===== src/rtl/zzzz_zzzx_comparator_if.sv =====
// zzzz_zzzx_comparator_if: word/dictionary inputs and registered classification results
interface zzzz_zzzx_comparator_if #(
    parameter int WIDTH = 32,
    parameter int WORDS = 16,
    parameter int BYTE  = 8
);
    localparam int NB = WORDS * WIDTH / BYTE;
    localparam int IW = $clog2(NB);
    logic [WIDTH-1:0]       in_word;
    logic [WORDS*WIDTH-1:0] dictionary_i;
    logic [IW-1:0]          dictionary_index;
    logic [BYTE-1:0]        matched_byte;
    logic [BYTE+3:0]        out_code;
    logic                   zzzz_hit;
    logic                   zzzx_hit;
    logic                   dict_hit;
    modport master (
        output in_word, dictionary_i,
        input  dictionary_index, matched_byte, out_code, zzzz_hit, zzzx_hit, dict_hit
    );
    modport slave (
        input  in_word, dictionary_i,
        output dictionary_index, matched_byte, out_code, zzzz_hit, zzzx_hit, dict_hit
    );
endinterface


===== src/rtl/zzzz_zzzx_comparator.sv =====
// zzzz_zzzx_comparator: classifies words as zzzz/zzzx/neither and looks up zzzx low bytes in the dictionary
module zzzz_zzzx_comparator #(
    parameter int WIDTH = 32,
    parameter int WORDS = 16,
    parameter int BYTE  = 8
) (
    input logic clk,
    input logic reset,
    zzzz_zzzx_comparator_if.slave bus
);
    localparam int NB = WORDS * WIDTH / BYTE;
    localparam int IW = $clog2(NB);
    logic [BYTE-1:0] low;
    logic            is_zzzz;
    logic            is_zzzx;
    logic            found;
    logic [IW-1:0]   idx;
    assign low     = bus.in_word[BYTE-1:0];
    assign is_zzzz = bus.in_word == '0;
    assign is_zzzx = bus.in_word[WIDTH-1:BYTE] == '0 && low != '0;
    // scan from the top so the lowest matching index is the last one written
    always_comb begin
        found = 1'b0;
        idx   = '0;
        for (int k = NB - 1; k >= 0; k--)
            if (bus.dictionary_i[k*BYTE +: BYTE] == low) begin
                found = 1'b1;
                idx   = IW'(k);
            end
    end
    always_ff @(posedge clk) begin
        if (reset) begin
            bus.zzzz_hit         <= 1'b0;
            bus.zzzx_hit         <= 1'b0;
            bus.dict_hit         <= 1'b0;
            bus.dictionary_index <= '0;
            bus.matched_byte     <= '0;
            bus.out_code         <= '0;
        end else begin
            bus.zzzz_hit         <= is_zzzz;
            bus.zzzx_hit         <= is_zzzx;
            bus.dict_hit         <= is_zzzx && found;
            bus.dictionary_index <= (is_zzzx && found) ? idx : '0;
            bus.matched_byte     <= (is_zzzx && found) ? low : '0;
            bus.out_code         <= is_zzzx ? {4'b1101, low} : '0;
        end
    end
endmodule


===== src/flat_wrapper.sv =====
// flat-port wrapper written by rule: the top's interface ports become plain ports
module zzzz_zzzx_comparator_flat 
#(
    parameter int WIDTH = 32,
    parameter int WORDS = 16,
    parameter int BYTE  = 8
)
  (clk, reset, bus_in_word, bus_dictionary_i, bus_dictionary_index, bus_matched_byte, bus_out_code, bus_zzzz_hit, bus_zzzx_hit, bus_dict_hit);
  zzzz_zzzx_comparator_if #(.WIDTH(WIDTH), .WORDS(WORDS), .BYTE(BYTE)) bus_i ();
  input logic clk;
  input logic reset;
  input wire logic [$bits(bus_i.in_word)-1:0] bus_in_word;
  input wire logic [$bits(bus_i.dictionary_i)-1:0] bus_dictionary_i;
  output wire logic [$bits(bus_i.dictionary_index)-1:0] bus_dictionary_index;
  output wire logic [$bits(bus_i.matched_byte)-1:0] bus_matched_byte;
  output wire logic [$bits(bus_i.out_code)-1:0] bus_out_code;
  output wire logic [$bits(bus_i.zzzz_hit)-1:0] bus_zzzz_hit;
  output wire logic [$bits(bus_i.zzzx_hit)-1:0] bus_zzzx_hit;
  output wire logic [$bits(bus_i.dict_hit)-1:0] bus_dict_hit;
  assign bus_i.in_word = bus_in_word;
  assign bus_i.dictionary_i = bus_dictionary_i;
  assign bus_dictionary_index = bus_i.dictionary_index;
  assign bus_matched_byte = bus_i.matched_byte;
  assign bus_out_code = bus_i.out_code;
  assign bus_zzzz_hit = bus_i.zzzz_hit;
  assign bus_zzzx_hit = bus_i.zzzx_hit;
  assign bus_dict_hit = bus_i.dict_hit;
  zzzz_zzzx_comparator #(.WIDTH(WIDTH), .WORDS(WORDS), .BYTE(BYTE)) u_core (.clk(clk), .reset(reset), .bus(bus_i));
endmodule

===== config.mk =====
export PLATFORM = asap7
export DESIGN_NAME = zzzz_zzzx_comparator_flat
export DESIGN_NICKNAME = d
export VERILOG_FILES = /design/src/rtl/zzzz_zzzx_comparator_if.sv /design/src/rtl/zzzz_zzzx_comparator.sv /design/src/flat_wrapper.sv
export SDC_FILE = /design/constraint.sdc
export NUM_CORES = 1
export LEC_CHECK = 0
export BUFFER_PORTS_ARGS = -buffer_cell BUFx2_ASAP7_75t_R
export CAP_MARGIN = 20
export CORE_UTILIZATION = 30
export CORNER = BC
export CTS_CLUSTER_SIZE = 30
export DETAILED_ROUTE_END_ITERATION = 10
export GPL_TIMING_DRIVEN = 0
export PLACE_DENSITY = 0.56
export SYNTH_ARGS = -nofsm -noshare
export SYNTH_HDL_FRONTEND = slang
export SYNTH_SLANG_ARGS = --single-unit

===== constraint.sdc =====
# times in ps, capacitances in fF
create_clock -name clk -period 710 [get_ports clk]
set_clock_uncertainty 10 [all_clocks]
set_input_delay 35.5 -clock clk [delete_from_list [all_inputs] [get_ports clk]]
set_output_delay 35.5 -clock clk [all_outputs]
set_load 3 [all_outputs]

==> impl_metrics.tcl, run 1 <==
set metrics [dict create \
    synthToLayoutAreaGrowth_pct 36.0 \
    gp_congestion 0.586 \
    drt_pass1_iterations 4 \
    clkTransAtPathRegs_ps 21 \
    syn-num-nets 1514 \
    clockBufferDepth 2 \
    power.total_uw 413 \
    final_antenna_net_count 0 \
    fin_ws_ps 316 \
    whs_ps 27.4 \
    dieArea_um2 518 \
    die_y_um 22.8 \
    cts.sinks 25 \
    grt_start_max_net_pins 14 \
    start_kind "primary input" \
    grt_pass1_vias 11500 \
    initial_core_util_pct 30.5 \
    post_drt_wl_per_cell_um 2.90 \
    rsz0062_at_grt "false" \
    final_period_minus_worst_setup_slack_ps 394 \
    m2Wirelength_um 1640 \
    whs_path_depth 4 \
    grt_pass1_wl_um 6810 \
    critPathKind "in -> reg" \
    slew_headroom_pct 83.0 \
    period_share_pct 55.5 \
    diodes 0 \
    min_from "bus_in_word[9]" \
    m4WireLength_um 713 \
    numPortBuffers 573 \
    wl_m3_um 2180 \
    rows 76 \
    tns_ps 0 \
    numCtsBuffers 3 \
    endpoint_kind "register" \
    wl_um 4920 \
    synth_area_leaders "XOR2x2 (39%), XNOR2x2 (24%), DFFHQNx1 (5.6%), AND4x1 (3.9%), OR5x1 (3.8%)" \
    required_ps 734 \
    netlist_area_um2 129 \
    peakVddDrop_mv 0.790 \
    layout_common_cells "BUFx2 (594), XOR2x2 (314), XNOR2x2 (196), INVx1 (55), AND4x1 (49)" \
    status "completed" \
    synth_cell_type_count 33 \
    drt-initial-drc-count 106 \
    p_per_area_mw_per_mm2 2350 \
    max_freq_mhz 2540 \
    num_vias 11100 \
    maxCapViolCount 0 \
    hpwlAfterDp_um 4310 \
    worstMarginPinSlew_ps 54.3 \
    vias_per_cell 6.56 \
    hold_viol_final 0 \
    io_pins 575 \
    cts-root-buf "BUFx4" \
    core_region_area_um2 424 \
    yosys_warnings 1 \
    synth_top_area_share_pct 39.0 \
    ys_seq_elements 25 \
    yosysSeqAreaShare_pct 5.64 \
    final_core_util_pct 41.4 \
    drc 0 \
    path_max_fanout 10 \
    htreeDepth 1 \
    drv_slew 0 \
    synth_top_cell_by_area "XOR2x2" \
    netlist_instances 968 \
    layout-drive-gt1-share_pct 78.0 \
    hold_path_class "in -> reg" \
    min_to "u_core.bus.out_code[0]" \
    cts_resized 0 \
    setup_viol 0 \
    dp_worst_setup_slack_ps 268 \
    syn_area_per_cell_um2 0.134 \
    total_leakage_power_nw 140 \
    layout_commonest_cell "BUFx2" \
    gr-total-overflow 0 \
    track_usage_pct 11.0 \
    postCtsHoldBufs 0 \
    arrival_ps 418 \
    cts_tree "built" \
    cts_setup_buffers 0 \
    dieWidth_um 22.8 \
    nets 2092 \
]
-- critical path, cell delays in order --
cell and delay [ps]:
BUFx2 18, BUFx12f 17, BUFx4f 20, BUFx3 27, BUFx3 25, XOR2x2 30
OR4x1 25, OR5x1 37, AND3x1 22, AND3x1 17, NAND2x1 13, OR4x1 13
BUFx2 21, AND2x4 20, AND3x1 22, AND4x1 23
-- sequential cells by signal (all words and copies together), names as in the netlist --
register,cells
u_core.bus.dictionary_index,6
u_core.bus.zzzz_hit,1
u_core.bus.out_code,9
u_core.bus.dict_hit,1
u_core.bus.matched_byte,8
-- worst max path at each step --
stage	start	slack, ps	to
4_1_cts	bus_in_word[3]	319	u_core.bus.dictionary_index[1]
5_1_grt	bus_in_word[0]	301	u_core.bus.dictionary_index[2]
3_3_place_gp	bus_in_word[3]	269	u_core.bus.dictionary_index[1]
3_5_place_dp	bus_in_word[3]	268	u_core.bus.dictionary_index[1]
2_1_floorplan	bus_in_word[1]	336	u_core.bus.dictionary_index[1]
6_report	bus_in_word[0]	316	u_core.bus.dictionary_index[2]
-- power breakdown --
part           total [mW]  internal [mW]  leakage (nW)   switching, mW
registers          0.0526         0.0526          4.13  0.000000000337
logic               0.332          0.226           135           0.105
clock network      0.0282         0.0120         0.272          0.0161
total               0.413          0.291           140           0.121
-- final cells by class --
type	count	area, um2
well taps	152	4.43
inverters	55	2.41
multi-input cells	825	114
plain buffers	62	5.92
clock buffers	4	0.379
flip-flops and latches	25	7.29
fillers	2233	249
repair buffers	573	41.8
tie cells	1	0.0437
-- stage by stage --
stage	instance area, um2	instances
detailed placement	175	1693
floorplan	129	968
finish	176	1697
CTS	176	1697
global placement	175	1693
global route	176	1697
-- logic make-up after synthesis --
kind of cell              count (synthesis)  share of synthesized area, %
DFF                                      25                          5.64
other                                     1                        0.0338
and+or+nand+nor                         258                          19.8
AOI/OAI and AO/OA                        55                          4.52
buffers and inverters                   117                          6.44
xor gates and xnor gates                512                          63.5
-- per-layer routing --
| metal | global-route usage (%) | share of wire, % |
|---|---|---|
| M4 | 6.60 | 14 |
| M2 | 20.7 | 33 |
| M6 | 0 | 0 |
| M3 | 22.0 | 44 |
| M7 | 0 | 0 |
| M5 | 4.58 | 7.9 |
-- cells in the mapped netlist, drive strengths merged --
cell	count
XOR2	316
XNOR2	196
BUF	62
INV	55
AND4	49
NAND2	47
OR4	47
OR5	42
AND2	25
AND3	25
DFFHQN	25
AO21	19
OA21	14
OA211	12
OR3	7
AND5	5
NOR2	4
OR2	4
OAI21	3
AO221	2
AO22	2
NAND3	2
AO32	1
AOI21	1
NOR3	1
OA31	1
TIELO	1
(Power assumes the default switching activity.)
==> run 2: changes to the inputs <==
--- a/config.mk
+++ b/config.mk
@@ -5,6 +5,7 @@
 export SDC_FILE = /design/constraint.sdc
 export NUM_CORES = 1
 export LEC_CHECK = 0
+export ABC_AREA = 1
 export BUFFER_PORTS_ARGS = -buffer_cell BUFx2_ASAP7_75t_R
 export CAP_MARGIN = 20
 export CORE_UTILIZATION = 30
@@ -12,7 +13,7 @@
 export CTS_CLUSTER_SIZE = 30
 export DETAILED_ROUTE_END_ITERATION = 10
 export GPL_TIMING_DRIVEN = 0
-export PLACE_DENSITY = 0.56
+export PLACE_DENSITY = 0.57
 export SYNTH_ARGS = -nofsm -noshare
 export SYNTH_HDL_FRONTEND = slang
 export SYNTH_SLANG_ARGS = --single-unit
==> constraint.sdc (replaced) <==
# times in ps, capacitances in fF
create_clock -name clk -period 315 [get_ports clk]
set_clock_uncertainty 10 [all_clocks]
set_input_delay 15.75 -clock clk [delete_from_list [all_inputs] [get_ports clk]]
set_output_delay 15.75 -clock clk [all_outputs]
set_load 3 [all_outputs]
==> run 2 against run 1 <==
Compared with the run above: final area grew 13%; clock-buffer cell count is the same; power grew to 2.7 times the previous value; first-iteration DRC count shrank 23%; sequential power grew 130%; hold slack lost 12 ps; global-route usage shrank 0.098 points; setup slack lost 390 ps; clock power grew to 4.5 times the previous value; the flow now finishes with violations (negative setup slack).
==> impl_metrics.tcl, run 2 <==
set metrics [dict create \
    grt_start_max_net_pins 16 \
    synth_top_area_share_pct 39.2 \
    clkTransAtPathRegs_ps 14 \
    stdcell_count 1895 \
    netlist_instances 1108 \
    cts-root-buf "BUFx8" \
    yosys_warnings 1 \
    failed_checks "negative setup slack" \
    top_register "u_core.bus.out_code" \
    cp_top_family "compound AO/OA/AOI/OAI gates" \
    cpMaxStageDelayCell "AND5x2" \
    ys.flop_type "DFFHQNx1" \
    async_flop_share_pct 0 \
    p_per_area_mw_per_mm2 5620 \
    synth_top_cell_by_area "XNOR2x2" \
    nets 2284 \
    largest_reg_flops 9 \
    period_share_pct 124 \
    synth_compound_area_share_pct 7.05 \
    netlist_area_um2 138 \
    synthAdderAreaFrac_pct 0 \
    total_leakage_power_nw 158 \
    core_region_area_um2 457 \
    worstMarginPinSlew_ps 51.4 \
    multi_input_area_um2 122 \
    layout-drive-gt1-share_pct 76.8 \
    dieArea_um2 551 \
    required_ps 333 \
    ys_seq_elements 25 \
    hold_viol_final 0 \
    final_period_minus_worst_setup_slack_ps 392 \
    place_inst 1836 \
    numPortBuffers 570 \
    numCtsBuffers 3 \
    post_drt_wl_per_cell_um 2.77 \
    cp_num_buf_inv 3 \
    drc 0 \
    peakVddDrop_mv 2.80 \
    grt_pass1_vias 12000 \
    synthToLayoutAreaGrowth_pct 43.0 \
    hpwlAfterDp_um 4510 \
    vias_per_cell 6.51 \
    regArea_um2 7.29 \
    dieWidth_um 23.5 \
    drv_slew 0 \
    drt_pass1_iterations 4 \
    arrival_ps 410 \
    synth_xor_area_share_pct 56.9 \
    htreeDepth 1 \
    rows 79 \
    gr-total-overflow 0 \
    final_antenna_net_count 0 \
    power.total_mw 1.11 \
    clockBufferDepth 2 \
    critPathKind "in -> reg" \
    slew_headroom_pct 83.9 \
    maxCapViolCount 0 \
    diodes 0 \
    initial_core_util_pct 30.3 \
    synth_area_leaders "XNOR2x2 (39%), XOR2x2 (16%), DFFHQNx1 (5.3%), AND2x2 (4.6%), NOR2x1 (4.4%)" \
    hold_path_class "in -> reg" \
    fill_cells 2363 \
    synth_cell_type_count 30 \
    syn_area_per_cell_um2 0.125 \
    drt-initial-drc-count 82 \
    io_pins 575 \
    max_freq_mhz 2550 \
    postCtsHoldBufs 0 \
    synth-simple-area-share_pct 22.5 \
    track_usage_pct 10.9 \
    layout_common_cells "BUFx2 (570), XNOR2x2 (338), XOR2x2 (138), INVx1 (115), AND2x2 (69)" \
    cts.sinks 25 \
    num_vias 12300 \
    yosys-top-cells-count "XNOR2x2 (338), XOR2x2 (138), INVx1 (118)" \
    synth_most_common_cell "XNOR2x2" \
    synth_comb_area_leader "XOR/XNOR gates" \
    cpPeakStageDelay_ps 28 \
    path_max_fanout 8 \
    final_core_util_pct 43.3 \
    status "finished, violations left" \
    gp_congestion 0.602 \
    cts_tree "built" \
    layout_commonest_cell "BUFx2" \
    start_kind "primary input" \
    largest_registers "u_core.bus.out_code (9), u_core.bus.matched_byte (8), u_core.bus.dictionary_index (6)" \
    endpoint_kind "register" \
    grt_pass1_wl_um 7320 \
    fin_ws_ps -76.6 \
    syn-num-nets 1654 \
    setup_viol 15 \
    wl_um 5260 \
    yosysSeqAreaShare_pct 5.27 \
    rsz0062_at_grt "true" \
    die_y_um 23.5 \
]
==> run 2: cell types whose count changed after synthesis, moves of 26 or more <==
cell,change
INVx1,+63
XNOR2x2,+142
OR5x1,-34
AND2x2,+48
AOI21x1,+26
AND4x1,-27
XOR2x2,-176
OR4x1,-41
AND4x2,+36
NOR2x1,+65
==> run 2: what timing repair did <==
action,4_1_cts,5_1_grt
cloned,1,1
resized for setup,44,90
endpoints found under the setup margin,15,15
pin swaps,8,23
setup buffers,13,40
==> run 2: metal layers <==
layer	part of all wire, %	wire [um]	vias to the layer above	global-route usage (%)
M7	0.11	6	-	0.111
M6	0	0	2	0
M5	9.2	485	2	5.66
M4	13	696	319	5.95
M3	41	2140	930	19.3
M2	37	1930	6318	23.0
M1	-	-	4758	-
==> run 2: cell type report <==
| class | count | share of cell area (%) |
|---|---|---|
| plain buffers | 64 | 5.41 |
| clock buffers | 4 | 0.486 |
| inverters | 118 | 2.64 |
| multi-input cells | 900 | 61.4 |
| flip-flops and latches | 25 | 3.68 |
| well taps | 158 | 2.33 |
| tie cells | 1 | 0.0221 |
| repair buffers | 625 | 24.0 |
==> run 2: worst paths after layout <==
check,end,from,depth (start not counted)
worst max-delay path,u_core.bus.dictionary_index[0],bus_in_word[0],34
worst min-delay path,u_core.bus.out_code[0],bus_in_word[26],4
==> run 2: report_power, final <==
part / total [mW] / internal, mW / switching [mW]
combinational: 0.865 / 0.577 / 0.288
sequential: 0.120 / 0.120 / 0.000000000652
clock: 0.126 / 0.0856 / 0.0409
==> run 2: cell families (layout without fill, tap and decap cells) <==
family	Yosys count	in the layout
AND/OR/NAND/NOR	321	321
AO/OA/AOI/OAI	89	89
XOR/XNOR	490	490
flip-flops	25	25
other	1	1
buffers and inverters	182	811
==> run 2: stage by stage <==
stage          hold slack [ps]  TNS, ps  area (um2)  setup slack (ps)
5_1_grt                   18.0     -456         198             -99.7
4_1_cts                   17.1     -322         189             -82.9
3_3_place_gp              55.5    -1357         185              -139
6_report                  15.3     -338         198             -76.6
3_5_place_dp              55.7    -1372         185              -139
2_1_floorplan             36.5     -333         139             -81.3
==> run 3: changes to the inputs <==
==> constraint.sdc (replaced) <==
# times in ps, capacitances in fF
create_clock -name clk -period 340 [get_ports clk]
set_clock_uncertainty 10 [all_clocks]
set_input_delay 17 -clock clk [delete_from_list [all_inputs] [get_ports clk]]
set_output_delay 17 -clock clk [all_outputs]
set_load 3 [all_outputs]
==> run 3 against run 2 <==
Compared with the run above: the run still ends with negative setup slack unresolved; sequential share of layout area about the same; setup slack gained 21 ps; utilization about the same; critical path depth rose by 1; first-iteration DRC count rose by 15%; non-clock buffer count increased by 7; combinational power is 7.4% lower; clock power is 7% lower; sequential power down 8%; sequential cell count did not move; critical endpoint unchanged; largest power group unchanged.
==> impl_metrics.tcl, run 3 (synthesized netlist as in run 2, its figures left out) <==
set metrics [dict create \
    final_period_minus_worst_setup_slack_ps 395 \
    cts_tree "built" \
    drc 0 \
    drv_slew 0 \
    worstMarginPinSlew_ps 51.7 \
    layout_commonest_cell "BUFx2" \
    track_usage_pct 11.0 \
    layout-drive-gt1-share_pct 76.6 \
    hold_viol_final 0 \
    io_pins 575 \
    gp_congestion 0.601 \
    nets 2291 \
    cpPeakStageDelay_ps 27 \
    maxCapViolCount 0 \
    hpwlAfterDp_um 4530 \
    p_sw_share_pct 29.5 \
    postCtsHoldBufs 0 \
    die_y_um 23.5 \
    post_drt_wl_per_cell_um 2.77 \
    layout_common_cells "BUFx2 (571), XNOR2x2 (338), XOR2x2 (138), INVx1 (116), AND2x2 (71)" \
    rsz0062_at_grt "true" \
    status "finished, violations left" \
    slew_headroom_pct 83.8 \
    critPathKind "in -> reg" \
    num_vias 12200 \
    gr-total-overflow 0 \
    endpoint_kind "register" \
    final_antenna_net_count 0 \
    grt_pass1_vias 12000 \
    top_register "u_core.bus.out_code" \
    diodes 0 \
    fill_cells 2323 \
    htreeDepth 1 \
    core_region_area_um2 457 \
    wl_um 5280 \
    fin_ws_ps -55.4 \
    failed_checks "negative setup slack" \
    final_cell_area_um2 198 \
    cts.sinks 25 \
    clkPwrFrac_pct 11.4 \
    drt-initial-drc-count 94 \
    grt_pass1_wl_um 7390 \
    cpMaxStageDelayCell "AND4x2" \
    power.total_mw 1.03 \
    path_max_fanout 8 \
    setup_viol 5 \
    drt_pass1_iterations 4 \
    largest_registers "u_core.bus.out_code (9), u_core.bus.matched_byte (8), u_core.bus.dictionary_index (6)" \
    m2Wirelength_um 1960 \
    synthToLayoutAreaGrowth_pct 43.0 \
    pwr-share-seq_pct 10.8 \
    rows 79 \
    largest_reg_flops 9 \
    dieArea_um2 551 \
    period_share_pct 116 \
    max_freq_mhz 2530 \
    clockBufferDepth 2 \
    wl_m3_um 2170 \
    vias_per_cell 6.43 \
    start_kind "primary input" \
    dieWidth_um 23.5 \
    required_ps 357 \
    placed_cell_area_um2 185 \
    total_leakage_power_nw 159 \
    p_int_uw 725 \
    p_sw_uw 304 \
    cts-root-buf "BUFx8" \
    worst_path_most_repeated_cell "AOI21x1" \
    numCtsBuffers 3 \
    peakVddDrop_mv 3.27 \
    clkTransAtPathRegs_ps 15 \
    initial_core_util_pct 30.3 \
    numPortBuffers 570 \
    m4WireLength_um 683 \
    comb_power_share_pct 77.9 \
    p_per_area_mw_per_mm2 5200 \
    grt_start_max_net_pins 16 \
    hold_path_class "in -> reg" \
    arrival_ps 413 \
    whs_path_depth 4 \
]
## run 3: cell count changes in the layout (fill, tap and decap cells not counted), moves of 2 or more
| cell | before | now |
|---|---|---|
| AND3x4 | 3 | 1 |
| BUFx6f | 25 | 23 |
| BUFx3 | 54 | 64 |
| AND2x4 | 3 | 1 |
| BUFx12f | 25 | 27 |
| AND5x1 | 18 | 20 |
| AND2x2 | 69 | 71 |
| AND5x2 | 8 | 6 |
| BUFx4f | 15 | 11 |
## run 3: critical path: cells and delay by family
| kind | cells | cell delay, ps |
|---|---|---|
| XOR/XNOR | 1 | 20 |
| buffers and inverters | 3 | 46 |
| AND/OR/NAND/NOR | 2 | 36 |
| AO/OA/AOI/OAI | 29 | 285 |
## run 3: what timing repair did
| item | 4_1_cts | 5_1_grt |
|---|---|---|
| pin swaps | 14 | 27 |
| setup buffers | 20 | 39 |
| gates resized for setup | 92 | 30 |
| gates cloned | 2 | 1 |
| endpoints found under the setup margin | 15 | 6 |
## run 3: area by class of cell
type | count | area [um2] | share of cell area (%)
flip-flops and latches | 25 | 7.29 | 3.68
multi-input cells | 900 | 121 | 61.0
tie cells | 1 | 0.0437 | 0.0221
plain buffers | 64 | 11.1 | 5.61
inverters | 118 | 5.22 | 2.64
repair buffers | 632 | 47.9 | 24.2
clock buffers | 4 | 0.962 | 0.486
well taps | 158 | 4.61 | 2.33
## run 3: power by group through the flow
stage	sequential (mW)	clock [mW]	combinational [mW]
5_1_grt	0.111	0.121	0.828
3_5_place_dp	0.115	0	0.750
2_1_floorplan	0.115	0	0.544
4_1_cts	0.111	0.118	0.778
6_report	0.111	0.117	0.801
3_3_place_gp	0.115	0	0.745
## run 3: routing by layer
metal	GRT usage, %	vias to the layer above	part of all wire [%]
M1	-	4774	-
M2	23.4	6272	37
M3	19.7	856	41
M4	6.01	318	13
M5	5.36	2	8.7
M6	0	0	0
M7	0	-	0
## run 3: final timing paths
check,startpoint,endpoint
min,bus_in_word[26],u_core.bus.out_code[1]
max,bus_in_word[3],u_core.bus.dictionary_index[0]
## run 3: metrics by stage
step	instances	hold slack [ps]	setup slack, ps	util (%)	TNS, ps
after global placement	1836	56.9	-115	40.5	-984
after detailed placement	1836	56.7	-115	40.5	-977
after floorplan	1108	37.7	-57.6	-	-190
after CTS	1862	18.5	-57.5	41.9	-88.3
final	1902	16.2	-55.4	43.3	-99.0
after global routing	1902	20.3	-73.8	43.3	-152
